===== src/rtl/hazard_sequencer.sv =====
// Pipeline hazard control for the 5-stage core: stage-register stall/flush,
// EX operand forwarding, data-memory wait sequencing and performance counters.
module hazard_sequencer #(
    parameter int COUNT_W     = 16,
    parameter int MEM_TIMEOUT = 64
) (
    input  logic               clk,
    input  logic               rst,
    input  logic [4:0]         Rs1D,
    input  logic [4:0]         Rs2D,
    input  logic [4:0]         Rs1E,
    input  logic [4:0]         Rs2E,
    input  logic [4:0]         RdE,
    input  logic [1:0]         ResultSrcE,
    input  logic               RegWriteE,
    input  logic               PCSrcE,
    input  logic [4:0]         RdM,
    input  logic [4:0]         RdW,
    input  logic               RegWriteM,
    input  logic               RegWriteW,
    input  logic               MemReqM,
    input  logic               MemReadyM,
    output logic               StallF,
    output logic               StallD,
    output logic               StallE,
    output logic               StallM,
    output logic               FlushD,
    output logic               FlushE,
    output logic               FlushW,
    output logic [1:0]         ForwardAE,
    output logic [1:0]         ForwardBE,
    output logic               mem_wait,
    output logic               mem_fault,
    output logic [COUNT_W-1:0] stall_count,
    output logic [COUNT_W-1:0] flush_count
);

    localparam logic [0:0] RUN  = 1'b0;
    localparam logic [0:0] WAIT = 1'b1;

    localparam int WAIT_W = $clog2(MEM_TIMEOUT + 1);
    localparam logic [WAIT_W-1:0]  WAIT_LAST = WAIT_W'(MEM_TIMEOUT - 1);
    localparam logic [WAIT_W-1:0]  WAIT_SAT  = WAIT_W'(MEM_TIMEOUT);
    localparam logic [COUNT_W-1:0] CNT_MAX   = '1;

    logic [0:0]        state;
    logic [0:0]        state_nxt;
    logic [WAIT_W-1:0] wait_cnt;
    logic              lw_stall;
    logic              mem_stall;
    logic              flush_event;

    assign lw_stall  = RegWriteE && (ResultSrcE == 2'b01) && (RdE != 5'd0) &&
                       ((RdE == Rs1D) || (RdE == Rs2D));
    assign mem_stall = MemReqM && !MemReadyM;
    assign flush_event = PCSrcE && !mem_stall;
    assign mem_wait  = (state == WAIT);

    // M is the younger producer, so it wins over W when both match.
    function automatic logic [1:0] fwd_sel(input logic [4:0] rs);
        if (RegWriteM && (RdM != 5'd0) && (RdM == rs))
            return 2'b10;
        else if (RegWriteW && (RdW != 5'd0) && (RdW == rs))
            return 2'b01;
        else
            return 2'b00;
    endfunction

    always_comb begin
        ForwardAE = 2'b00;
        ForwardBE = 2'b00;
        if (!rst) begin
            ForwardAE = fwd_sel(Rs1E);
            ForwardBE = fwd_sel(Rs2E);
        end
    end

    // NOTE: every output gets a default first so no path through the
    // priority chain leaves one unassigned, which would infer a latch.
    always_comb begin
        StallF = 1'b0;
        StallD = 1'b0;
        StallE = 1'b0;
        StallM = 1'b0;
        FlushD = 1'b0;
        FlushE = 1'b0;
        FlushW = 1'b0;
        if (rst) begin
            FlushD = 1'b1;
            FlushE = 1'b1;
            FlushW = 1'b1;
        end else if (mem_stall) begin
            StallF = 1'b1;
            StallD = 1'b1;
            StallE = 1'b1;
            StallM = 1'b1;
            FlushW = 1'b1;
        end else if (PCSrcE) begin
            FlushD = 1'b1;
            FlushE = 1'b1;
        end else if (lw_stall) begin
            StallF = 1'b1;
            StallD = 1'b1;
            FlushE = 1'b1;
        end
    end

    always_comb begin
        state_nxt = state;
        case (state)
            RUN:     if (mem_stall) state_nxt = WAIT;
            WAIT:    if (MemReadyM) state_nxt = RUN;
            default: state_nxt = RUN;
        endcase
    end

    // NOTE: sequential state uses non-blocking assignments so every register
    // samples the pre-edge values, independent of block ordering.
    always_ff @(posedge clk or posedge rst) begin
        if (rst)
            state <= RUN;
        else
            state <= state_nxt;
    end

    // Wait counter is held at zero in RUN, so it starts clean on every entry
    // to WAIT; the fault is sticky and does not end the wait.
    always_ff @(posedge clk or posedge rst) begin
        if (rst) begin
            wait_cnt  <= '0;
            mem_fault <= 1'b0;
        end else if (state == RUN) begin
            wait_cnt <= '0;
        end else begin
            if (wait_cnt != WAIT_SAT)
                wait_cnt <= wait_cnt + WAIT_W'(1);
            if (wait_cnt == WAIT_LAST)
                mem_fault <= 1'b1;
        end
    end

    always_ff @(posedge clk or posedge rst) begin
        if (rst) begin
            stall_count <= '0;
            flush_count <= '0;
        end else begin
            if (StallF && (stall_count != CNT_MAX))
                stall_count <= stall_count + COUNT_W'(1);
            if (flush_event && (flush_count != CNT_MAX))
                flush_count <= flush_count + COUNT_W'(1);
        end
    end

endmodule


===== config.mk =====
export PLATFORM = ihp-sg13g2
export DESIGN_NAME = hazard_sequencer
export DESIGN_NICKNAME = d
export VERILOG_FILES = /design/src/rtl/hazard_sequencer.sv
export SDC_FILE = /design/constraint.sdc
export NUM_CORES = 1
export LEC_CHECK = 0
export ABC_AREA = 1
export ABC_CLOCK_PERIOD_IN_PS = 3400
export BUFFER_PORTS_ARGS = -buffer_cell sg13g2_buf_2
export CAP_MARGIN = 20
export CORE_ASPECT_RATIO = 0.5
export CORE_MARGIN = 24
export CORE_UTILIZATION = 35
export DETAILED_ROUTE_END_ITERATION = 10
export SETUP_SLACK_MARGIN = 0.5
export SLEW_MARGIN = 10
export SYNTH_ARGS = -nofsm -noshare
export SYNTH_HDL_FRONTEND = slang
export SYNTH_SLANG_ARGS = --single-unit

===== constraint.sdc =====
create_clock -name clk -period 3.4 [get_ports clk]
set_clock_uncertainty 0.05 [all_clocks]
set_input_delay 0.17 -clock clk [delete_from_list [all_inputs] [get_ports clk]]
set_output_delay 0.17 -clock clk [all_outputs]
set_load 0.05 [all_outputs]

# ---- After elaboration in Yosys (flattened, before gate mapping)
# Cells that the tools add are included.
# Widths: inputs -> output; s select.
dict set report op_classes {
  n_bitwise 1
  add_sub_neg 3
  eq_ne 12
  reduce_logical 20
  n_mux 23
}
# op n
set op_table {}
lappend op_table {{$add 16x1->16 const B} 2}
lappend op_table {{$ne 16x16->1 const B} 2}
lappend op_table {{$eq 5x5->1} 6}
lappend op_table {{$mux 1} 16}
lappend op_table {{$reduce_bool 5->1} 3}
lappend op_table {{$mux 7} 2}
lappend op_table {{$logic_and 1x1->1} 13}
lappend op_table {{$mux 2} 4}
lappend op_table {{$add 7x1->7 const B} 1}
lappend op_table {{$eq 7x6->1 const B} 1}
lappend op_table {{$ne 7x7->1 const B} 1}
lappend op_table {{$eq 2x1->1 const B} 1}
lappend op_table {{$logic_not 1->1} 2}
lappend op_table {{$ne 2x1->1 const B} 1}
lappend op_table {{$pmux 1 s2} 1}
lappend op_table {{$reduce_and 2->1} 1}
lappend op_table {{$logic_or 1x1->1} 1}
lappend op_table {{$not 1->1} 1}
dict set report totals {
  output_inout_bits 45
  reg_bits 41
}

# ---- Depth between registers and ports, before layout
# Gate-level depths: netlist of the first run.
dict set report depth {
  word_depth 9
  mapped_depth 13
  ltp_nobuf 12
}

# ---- Worst setup path after synthesis of the first run
# OpenSTA, ideal clock, no wires.
dict set report synth_path {
  kind {input -> register}
  startpoint {input MemReqM}
  endpoint {register stall_count[11]}
  path_stages 12
  setup_time_ps 126
  arrival_time_ps 1781
  t_required_ps 3224
  n_path_buf 1
  slack_ps 1444
  path_cell_list {inv_1 nor2_1 inv_1 nand2_1 inv_1 nor2_1 inv_1 a21oi_1 nand2_1 buf_8 nor2_1 xnor2_1}
}
dict set report synth_via {
  elab_chain_len 4
}
# item line_no
set synth_rtl {}
lappend synth_rtl {{from (decl)} 21} ;# input logic MemReqM,
lappend synth_rtl {{$logic_and 1x1->1} 55} ;# assign mem_stall = MemReqM && !MemReadyM;
lappend synth_rtl {{$mux 1 (2 in series)} -}
lappend synth_rtl {{named net StallD} 24} ;# output logic StallD,
lappend synth_rtl {{$logic_and 1x1->1} 147} ;# if (StallF && (stall_count != CNT_MAX))
lappend synth_rtl {{to (signal assigned)} 148} ;# stall_count <= stall_count + COUNT_W'(1);
lappend synth_rtl {{to (decl)} 34} ;# output logic [COUNT_W-1:0] stall_count,
# The timed path passes the listed nets, and every way through them passes these cells.
# A chain may end at the register's enable or synchronous reset.

# ---- Final worst setup path of the first run
dict set report layout_path {
  startpoint {register flush_count[0]}
  endpoint {register flush_count[6]}
}
dict set report layout_via {
  elab_chain_len 2
  elab_cells_between_ends 3
  classes_between {add/sub (1); eq/ne (1); reduce/logical (1)}
}
# item line_no
set layout_rtl {}
lappend layout_rtl {{from (decl)} 35} ;# output logic [COUNT_W-1:0] flush_count
lappend layout_rtl {{from (signal assigned)} 150} ;# flush_count <= flush_count + COUNT_W'(1);
lappend layout_rtl {{branches (longest 2 deep; another with $add 16x1->16)} -}
# Parallel ways; which one is timed is not known.

==> implementation parameters, run 1 <==
Parameter                              Value

Die
  Area of the die ... around 27000 um^2
  Die Width ... between 200 and 250 um
  Std-Cell Core Area ... 12100 um^2
  Well-Tap Cells ... 0
  Starting density of the core ... about 37%
  Site Rows ... 20
  Vertical extent of the die ... 128 um
  I/O pin count ... 90

Yosys
  Register bit count reported by yosys ... just over 40
  Share of the synthesized area in the top cell type ... 44.9%
  Fraction of the mapped netlist area in compound gates ... 3.85%
  Proportion of synthesized chip area in sequential cells ... between 40% and 50%
  Top FF cell, synth ... dfrbpq_1
  Syn Nets ... ~340
  Most common library cells after synthesis ... dfrbpq_1, inv_1, xnor2_1
  Simple-gate area share of the yosys netlist ... 29.0%
  Share of the synthesized netlist area taken by xor and xnor gates ... 16.2%
  Main combinational cell family by area after synthesis ... simple AND/OR/NAND/NOR gates
  Average instance area after synthesis ... 15.2 um^2
  Syn Inst Count ... 294
  Leading post-synthesis cells by cell area ... dfrbpq_1, xnor2_1, xor2_1
  Count of synthesis-stage warnings from yosys ... 1
  Synth unique cells ... 22
  Multiplexer area fraction after synthesis ... 0%
  Post-synthesis instance area ... around 4500 um^2
  Post-synthesis cell type with the largest combined area ... dfrbpq_1
  Cell with the most instances after synthesis ... dfrbpq_1

STA
  Upper clock frequency limit ... 450 MHz
  Max-fanout violation count ... 0
  Number of hold-slack violations in the final timing report ... 0
  Fin. max-slew vios ... 0
  Hold_ws ... 0.0725 ns
  Slew @ Worst Pin ... ~0.24 ns
  Setup repair after global routing missed its margin ... no
  Setup_tns ... 0 ns
  Worst-case headroom to the max-slew limit ... 90.4%
  Final setup vio count ... 0
  Final min period ... 2.22 ns
  Slack of the critical path ... 1.18 ns
  Post-route clock period utilization ... around 65%

Flow run
  MaxCap Viol Count ... 0

CTS
  Later-pin clock latency in the skew report ... between 0.15 and 0.2 ns
  CTS resizes ... 0
  Number of clock sinks ... 41
  H-tree Lvls ... 3
  Total CTS buffers ... 9
  Max Buffers Root-to-Sink ... 2
  Setup bufs post-CTS ... 0
  Clock-pin slew on the worst setup and hold paths ... 0.03 ns
  Clock tree from TritonCTS ... done
  Cell at the root of the clock tree ... buf_8
  Count of hold-fix buffers inserted at cts ... 0

Power and ir drop
  Sw Pwr ... 311 uW
  Power density of the placed cells ... roughly 230 nW/um^2
  Cell internal pwr ... roughly 990 uW
  Total power consumption of the routed design ... 1300 uW
  Proportion of power drawn by the clock network ... 25.3%
  Sequential group share of total power ... approximately 56%
  Switching Share ... a little under a quarter
  Reported leakage power ... 0.434 uW
  Gate power share ... 18.7%
  VDD IR max ... 6.38 mV

Setup path
  Highest net fanout along the worst path ... 8
  Startpoint Class ... register
  Data arrival time of the worst path ... 2.22 ns
  Endpoint required time on the critical path ... 3.40 ns
  Critical path start-end classification ... register to register
  R2R depth ... 11
  Critical path capture point type ... register

Worst hold path
  Worst hold path type ... input port to register
  Hold Path Depth ... 2

Global route
  GRT Overall Usage ... under 10%
  Pin count of the biggest net entering global routing ... 9
  Vias in the first global route ... 2241
  Congestion Overflow GR ... 0
  Global-route wire length before repair ... 14700 um
  Antenna violations before repair ... 0

Place
  Routability congestion estimate ... between 0.5 and 0.6
  Half-perimeter wire length after detailed placement ... 7880 um
  Total placed instance area ... 5280 um^2
  Number of buffers inserted by port buffering ... between 80 and 90
  Post-Place Worst Slack ... around 1.1 ns

Drt
  Total number of vias ... 2070
  Final ANT Viol Nets ... 0
  Metal2 wire length ... 5380 um
  Via/cell ratio ... 5.11
  Routed length on Metal4 ... 58 um
  First DRT Iteration DRCs ... 56
  Number of detailed-route iterations in the first pass ... 4
  Wirelength, routed ... 9350 um
  Average wire length per cell after detail routing ... 23.1 um
  Routed length on Metal3 ... 3910 um
  Number of remaining DRC errors ... 0

Layout
  Proportion of layout cells with a drive suffix above 1 ... 30.4%
  Design Area, Final ... 5530 um^2
  Area growth, synth to finish ... 23.7%
  Footprint of the flip-flops and latches ... 2010 um^2
  Antenna diode instance count ... 0
  Area of the multi-input gates ... 2200 um^2
  Number of inserted filler cells in the final layout ... 757
  Post-layout net count ... 445

Run status
  Result of the run ... complete, no violations
## flip-flops by register name, summed over array words and instances (netlist names)
name	flops
mem_wait	1
mem_fault	1
stall_count	16
flush_count	16
wait_cnt	7
## metal layers
| metal | up-vias | part of all wire (%) | track usage (%) |
|---|---|---|---|
| Metal4 | 0 | 0.62 | 0 |
| Metal1 | 1193 | - | - |
| Metal5 | - | 0 | 0 |
| Metal2 | 861 | 58 | 12.7 |
| Metal3 | 16 | 42 | 7.24 |
## critical path, cell delays in order, from the launching register on
cell,delay (ns)
dfrbpq_1,0.24
nand2_2,0.09
nor3_2,0.14
nand4_1,0.25
nor3_2,0.19
nand3_1,0.23
nor3_2,0.16
nand3_1,0.25
nand2_2,0.13
buf_1,0.25
nand2_2,0.09
nand2_2,0.04
## cell families after synthesis
kind of cell           after synthesis
AO/OA/AOI/OAI                       19
XOR/XNOR                            50
buffers and inverters               40
flip-flops                          41
AND/OR/NAND/NOR                    144
## power groups by stage
stage               clock network (uW)  registers, uW  logic (uW)
floorplan                            0            798         103
global placement                     0            734         245
detailed placement                   0            735         246
CTS                                337            729         246
global route                       355            734         264
finish                             329            728         243
## final timing paths
path,slack [ns],to,startpoint
worst max register to register,1.18,flush_count[6],flush_count[0]
worst max-delay path,1.18,flush_count[6],flush_count[0]
max in group asynchronous,2.30,wait_cnt[6],rst
min in group asynchronous,0.49,stall_count[11],rst
worst min register to register,0.23,wait_cnt[0],wait_cnt[0]
worst min-delay path,0.07,mem_wait,MemReadyM
## stage by stage
stage	utilization, %	instances
floorplan	-	294
global placement	43.7	389
detailed placement	43.7	389
CTS	45.8	405
global route	45.8	405
finish	45.8	405
## layout make-up
| class | instances | share of cell area (%) |
|---|---|---|
| flip-flops and latches | 41 | 36.3 |
| inverters | 34 | 3.34 |
| multi-input cells | 213 | 39.7 |
| clock inverters | 7 | 0.689 |
| clock buffers | 9 | 3.84 |
| repair buffers | 101 | 16.2 |
## cells in the final DEF, fill, tap and decap left out, types with 6 or more instances in the layout
| master | n |
|---|---|
| buf_1 | 12 |
| xor2_1 | 17 |
| buf_8 | 9 |
| nor4_1 | 6 |
| nand4_1 | 6 |
| inv_1 | 41 |
| dfrbpq_1 | 41 |
| nand3_1 | 26 |
| buf_2 | 89 |
| nand2_1 | 30 |
| o21ai_1 | 11 |
| nor3_1 | 11 |
| xnor2_1 | 33 |
| nand2_2 | 22 |
| nor2_1 | 28 |
| a21oi_1 | 8 |
(Power assumes the default switching activity.)
==> run 2: changes to the inputs <==
- ABC_CLOCK_PERIOD_IN_PS: 3400 -> 1850
- clock period: 3.4 -> 1.85 ns (I/O delays scaled with it)
==> run 2 against run 1 <==
Largest cell class unchanged. Design area up 11%. Cell count increased by 12%. Setup slack got worse by 0.92 ns. Global-route usage is 0.44 points higher. Largest power group unchanged. Sequential share of layout area fell by 3.3 points. Core utilization up 4.9 points. First-iteration DRC count increased by 73%. Non-clock buffer count up 50. Die area is the same. Fmax increased by 40%. Highest routed layer unchanged. Combinational power increased by 130%. Flip-flop and latch count is the same.
==> implementation parameters, run 2 (same netlist as run 1, synthesis figures left out) <==
Parameter                              Value

Worst hold path
  Min-delay src ... MemReqM
  Hold-critical path endpoint ... mem_wait
  Hold Path Depth ... 3 (+1)
  Worst hold path type ... input port to register

Setup path
  Highest net fanout along the worst path ... 3 (-5)
  Worst reg2reg path startpoint ... stall_count[2]
  Startpoint Class ... register
  Critical path startpoint ... stall_count[2]
  Critical path start-end classification ... register to register
  Worst reg2reg endpoint ... stall_count[3]
  Endpoint required time on the critical path ... 1.85 ns (-1.55 ns)
  Data arrival time of the worst path ... 1.59 ns (-0.63 ns)
  Critical path capture point type ... register
  R2R Setup Slk ... 0.26 ns (-0.92 ns)
  R2R depth ... 16 (+5)

Layout
  Final standard cell utilization of the core ... 50.7% (+4.9 points)
  Most common cell after layout, fill and taps aside ... buf_2
  Registers with the highest flip-flop counts ... flush_count x16, stall_count x16, wait_cnt x7
  Antenna diode instance count ... 0 (unchanged)
  Proportion of layout cells with a drive suffix above 1 ... 38.0% (+7.7 points)
  Area growth, synth to finish ... 37.0%
  Most used cells in the layout excluding fill and tap cells ... buf_2, buf_1, inv_1, nand2_2, dfrbpq_1
  Post-layout net count ... 495 (+11%)

STA
  Max-fanout violation count ... 0 (unchanged)
  Setup_tns ... 0 ns (unchanged)
  Upper clock frequency limit ... 629 MHz (+40%)
  Fin. max-slew vios ... 0 (unchanged)
  Worst-case headroom to the max-slew limit ... 90.1% (-0.32 points)
  Number of hold-slack violations in the final timing report ... 0 (unchanged)
  Post-route clock period utilization ... 86.0% (+21 points)
  Slew @ Worst Pin ... 0.249 ns (+0.00807 ns)
  Final min period ... 1.59 ns (-0.629 ns)
  Setup repair after global routing missed its margin ... yes
  Final setup vio count ... 0 (unchanged)

Global route
  GRT Overall Usage ... 5.27% (+0.44 points)
  Antenna violations before repair ... 0 (unchanged)
  Pin count of the biggest net entering global routing ... 9 (unchanged)
  Global-route wire length before repair ... 16000 um (+9.0%)
  Vias in the first global route ... 2493 (+11%)
  Congestion Overflow GR ... 0 (unchanged)

CTS
  Cell at the root of the clock tree ... buf_8
  Max Buffers Root-to-Sink ... 2 (unchanged)
  Number of clock sinks ... 41 (unchanged)
  Clock-pin slew on the worst setup and hold paths ... 0.03 ns (about the same)
  Later-pin clock latency in the skew report ... 0.17 ns (about the same)
  Clock tree from TritonCTS ... done
  H-tree Lvls ... 3 (unchanged)
  Total CTS buffers ... 9 (unchanged)

Die
  Site Rows ... 20 (unchanged)
  Well-Tap Cells ... 0 (unchanged)
  Starting density of the core ... 37.0% (unchanged)
  Die Width ... 208 um (unchanged)
  Std-Cell Core Area ... 12100 um^2 (unchanged)
  Vertical extent of the die ... 128 um (unchanged)
  Area of the die ... 26600 um^2 (unchanged)
  I/O pin count ... 90 (unchanged)

Drt
  Number of detailed-route iterations in the first pass ... 4 (unchanged)
  Via/cell ratio ... 5.10 (-0.28%)
  First DRT Iteration DRCs ... 97 (+73%)
  Final ANT Viol Nets ... 0 (unchanged)
  Total number of vias ... 2319 (+12%)
  Number of remaining DRC errors ... 0 (unchanged)
  Wirelength, routed ... 10400 um (+11%)
  Average wire length per cell after detail routing ... 22.7 um (-1.4%)

Power and ir drop
  Reported leakage power ... 0.411 uW (-5.5%)
  Power density of the placed cells ... 410 nW/um^2 (+74%)
  VDD IR max ... 4.43 mV (-31%)

Run status
  Result of the run ... complete, no violations

Place
  Half-perimeter wire length after detailed placement ... 7990 um (+1.3%)
  Routability congestion estimate ... 0.572 (-2.2%)
  Number of buffers inserted by port buffering ... 89 (unchanged)

Flow run
  MaxCap Viol Count ... 0 (unchanged)
[run 2: cell types whose count changed in the layout (fill, tap and decap cells not counted), sizes merged]
cell	previous run	this run
dlygate4sd3	0	1
buf	110	159
[run 2: worst max path at each step]
stage,to,slack [ns],depth (start not counted)
CTS,flush_count[0],0.34,12
floorplan,flush_count[4],0.08,11
global placement,stall_count[4],0.17,13
detailed placement,stall_count[4],0.10,13
finish,stall_count[3],0.26,16
global route,stall_count[3],0.17,16
[run 2: routing by layer]
layer   up-vias  track usage, %  wire, um
Metal1     1296               -         -
Metal2      999            13.7      5960
Metal3       24            8.05      4290
Metal4        0               0        95
Metal5        -               0         0
[run 2: critical path: stages (launching register included)]
cell	delay (ns)
dfrbpq_2	0.20
inv_2	0.05
nor2_2	0.08
buf_1	0.09
buf_1	0.07
buf_1	0.06
buf_1	0.06
buf_1	0.06
buf_1	0.06
buf_1	0.07
buf_1	0.08
buf_1	0.08
buf_1	0.07
buf_1	0.07
buf_1	0.08
nand3_1	0.13
xnor2_1	0.12
[run 2: area by class of cell]
cell class / instances / area, um^2
inverters: 34 / 194
clock buffers: 9 / 212
repair buffers: 151 / 1370
clock inverters: 7 / 38.1
multi-input cells: 213 / 2290
flip-flops and latches: 41 / 2020
fillers: 697 / 5960
[run 2: report_power, final]
part	total [uW]	internal, uW	switching [uW]
sequential	1340	1300	48.8
combinational	555	217	339
clock	611	369	242
[run 2: repair_timing]
action                                  4_1_cts  5_1_grt
endpoints found under the hold margin         1        0
setup buffers                                36        7
hold buffers                                  1        0
endpoints found under the setup margin       32       32
pin swaps                                    15       12
resized for setup                            15       11
[run 2: metrics by stage]
step                cell area, um^2  cells  power (uW)  hold WS, ns  setup WS (ns)
finish                         6130    455        2510       0.0563          0.259
global route                   6130    455        2610       0.0471          0.174
global placement               5410    395        1830        0.161          0.169
CTS                            6040    448        2500       0.0460          0.336
floorplan                      4550    294        1680       0.0952         0.0801
detailed placement             5410    395        1830        0.162          0.101
==> run 3: changes to the inputs <==
- CORE_ASPECT_RATIO: 0.5 -> 1.2
==> run 3 against run 2 <==
Combinational power decreased by 3%. Sequential share of layout area increased by 0.098 points. Largest power group unchanged. First-iteration DRC count increased by 66%. Setup slack improved by 0.060 ns. Hold slack got worse by 0.043 ns. Power decreased by 9.1%. Clock power decreased by 33%. Non-clock buffer count increased by 7. Core utilization decreased by 1.5 points. Design area decreased by 0.30%. Highest routed layer unchanged. Register-to-register slack improved by 0.06 ns.
==> implementation parameters, run 3 (same netlist as run 1, synthesis figures left out) <==
Parameter                              Value

Run status
  Result of the run ... complete, no violations

Setup path
  Critical path start-end classification ... register to register
  Worst reg2reg path startpoint ... stall_count[2]
  Worst reg2reg endpoint ... stall_count[5]
  Startpoint Class ... register
  R2R Setup Slk ... 0.32 ns (+0.06 ns)
  Critical path capture point type ... register
  R2R depth ... 16 (unchanged)
  Data arrival time of the worst path ... 1.60 ns (about the same)
  Endpoint required time on the critical path ... 1.92 ns (+0.07 ns)
  Highest net fanout along the worst path ... 3 (unchanged)

Layout
  Registers with the highest flip-flop counts ... flush_count x16, stall_count x16, wait_cnt x7
  Most used cells in the layout excluding fill and tap cells ... buf_2, buf_1, inv_1, nand2_2, dfrbpq_1
  Most common cell after layout, fill and taps aside ... buf_2
  Post-layout net count ... 502 (+1.4%)
  Design Area, Final ... 6110 um^2 (-0.30%)
  Number of inserted filler cells in the final layout ... 735 (+5.5%)
  Proportion of layout cells with a drive suffix above 1 ... 39.0% (+0.94 points)
  Area growth, synth to finish ... 36.6%
  Footprint of the flip-flops and latches ... 2020 um^2 (unchanged)
  Area of the multi-input gates ... 2310 um^2 (+0.63%)
  Antenna diode instance count ... 0 (unchanged)

CTS
  Clock-pin slew on the worst setup and hold paths ... 0.05 ns (+0.02 ns)
  Clock tree from TritonCTS ... done
  Max Buffers Root-to-Sink ... 2 (unchanged)
  H-tree Lvls ... 3 (unchanged)
  Later-pin clock latency in the skew report ... 0.23 ns (+0.06 ns)
  Cell at the root of the clock tree ... buf_4
  Total CTS buffers ... 9 (unchanged)
  Number of clock sinks ... 41 (unchanged)

Power and ir drop
  VDD IR max ... 4.80 mV (+8.3%)
  Reported leakage power ... 0.429 uW (+4.4%)
  Power density of the placed cells ... 374 nW/um^2 (-8.8%)

STA
  Slew @ Worst Pin ... 0.228 ns (-0.0208 ns)
  Number of hold-slack violations in the final timing report ... 0 (unchanged)
  Upper clock frequency limit ... 653 MHz (+3.9%)
  Worst-case headroom to the max-slew limit ... 90.9% (+0.83 points)
  Final setup vio count ... 0 (unchanged)
  Setup_tns ... 0 ns (unchanged)
  Final min period ... 1.53 ns (-0.0602 ns)
  Fin. max-slew vios ... 0 (unchanged)
  Max-fanout violation count ... 0 (unchanged)
  Post-route clock period utilization ... 82.8% (-3.3 points)
  Setup repair after global routing missed its margin ... yes

Global route
  Global-route wire length before repair ... 16400 um (+2.6%)
  Pin count of the biggest net entering global routing ... 9 (unchanged)
  GRT Overall Usage ... 5.81% (+0.54 points)
  Vias in the first global route ... 2526 (+1.3%)
  Congestion Overflow GR ... 0 (unchanged)
  Antenna violations before repair ... 0 (unchanged)

Die
  Die Width ... 151 um (-27%)
  Site Rows ... 32 (+60%)
  Std-Cell Core Area ... 12400 um^2 (+2.8%)
  Well-Tap Cells ... 0 (unchanged)
  I/O pin count ... 90 (unchanged)
  Starting density of the core ... 36.0% (-1.0 points)
  Area of the die ... 26000 um^2 (-2.3%)
  Vertical extent of the die ... 172 um (+34%)

Drt
  Via/cell ratio ... 5.21 (+2.3%)
  Routed length on Metal4 ... 181 um (+91%)
  Final ANT Viol Nets ... 0 (unchanged)
  First DRT Iteration DRCs ... 161 (+66%)
  Metal2 wire length ... 5760 um (-3.3%)
  Total number of vias ... 2408 (+3.8%)
  Average wire length per cell after detail routing ... 23.6 um (+3.9%)
  Wirelength, routed ... 10900 um (+5.5%)
  Number of remaining DRC errors ... 0 (unchanged)
  Routed length on Metal3 ... 4980 um (+16%)
  Number of detailed-route iterations in the first pass ... 4 (unchanged)

Worst hold path
  Worst hold path type ... input port to register
  Min-delay src ... MemReqM
  Hold-critical path endpoint ... mem_wait
  Hold Path Depth ... 3 (unchanged)

Flow run
  MaxCap Viol Count ... 0 (unchanged)

Place
  Number of buffers inserted by port buffering ... 89 (unchanged)
  Routability congestion estimate ... 0.594 (+3.8%)
  Half-perimeter wire length after detailed placement ... 8300 um (+3.9%)
  Total placed instance area ... 5420 um^2 (+0.17%)
run 3: cell types whose count changed in the layout (fill, tap and decap cells not counted):
cell,delta
nor2_2,+3
buf_4,+10
buf_2,+3
nor2_1,-3
buf_8,-10
nor3_1,-1
buf_1,+4
inv_1,-1
nor2b_2,-1
nor3_2,+1
nor2b_1,+1
inv_2,+1
run 3: final cells by class:
cell class	instances	area share, %
Sequential cell	41	33.1
Multi-Input combinational cell	213	37.7
Clock buffer	9	2.14
Clock inverter	7	0.624
Inverter	34	3.21
Timing Repair Buffer	158	23.2
run 3: per-stage QoR:
stage / std cells / hold WS, ns / util, % / setup slack [ns] / power, uW
floorplan: 294 / 0.0952 / - / 0.0801 / 1680
global route: 462 / 0.0107 / 49.2 / 0.234 / 2380
CTS: 454 / 0.00326 / 48.0 / 0.313 / 2270
finish: 462 / 0.0135 / 49.2 / 0.319 / 2280
global placement: 395 / 0.163 / 43.6 / 0.172 / 1830
detailed placement: 395 / 0.163 / 43.6 / 0.139 / 1840
run 3: power breakdown:
part | internal, uW | total (uW) | switching [uW]
clock network | 190 | 407 | 216
registers | 1290 | 1340 | 45.1
logic | 207 | 541 | 333
total | 1690 | 2280 | 595
run 3: repair_timing:
action,CTS,global route
setup buffers,42,8
endpoints found under the setup margin,34,34
endpoints found under the hold margin,1,0
hold buffers,1,0
resized for setup,12,23
pin swaps,19,16
run 3: critical path: stages, from the launching register on:
cell and delay (ns):
dfrbpq_2 0.21, inv_2 0.04, nor2_2 0.08, nand2_2 0.07
nor2_2 0.07, buf_1 0.08, buf_2 0.08, buf_2 0.08
buf_1 0.07, buf_1 0.07, buf_1 0.07, buf_1 0.06
buf_1 0.06, buf_2 0.07, buf_1 0.07, nand3_1 0.09
xnor2_1 0.10
run 3: worst max path at each step:
stage,startpoint,endpoint,slack (ns)
detailed placement,stall_count[1],stall_count[0],0.14
global placement,stall_count[1],stall_count[0],0.17
finish,stall_count[2],stall_count[5],0.32
CTS,flush_count[0],flush_count[11],0.31
global route,stall_count[1],stall_count[5],0.23
floorplan,flush_count[1],flush_count[4],0.08
run 3: per-layer routing:
| layer | up-vias | global-route usage (%) | part of all wire [%] |
|---|---|---|---|
| Metal1 | 1311 | - | - |
| Metal2 | 1053 | 14.0 | 53 |
| Metal3 | 44 | 9.53 | 46 |
| Metal4 | 0 | 0.214 | 1.7 |
| Metal5 | - | 0 | 0 |
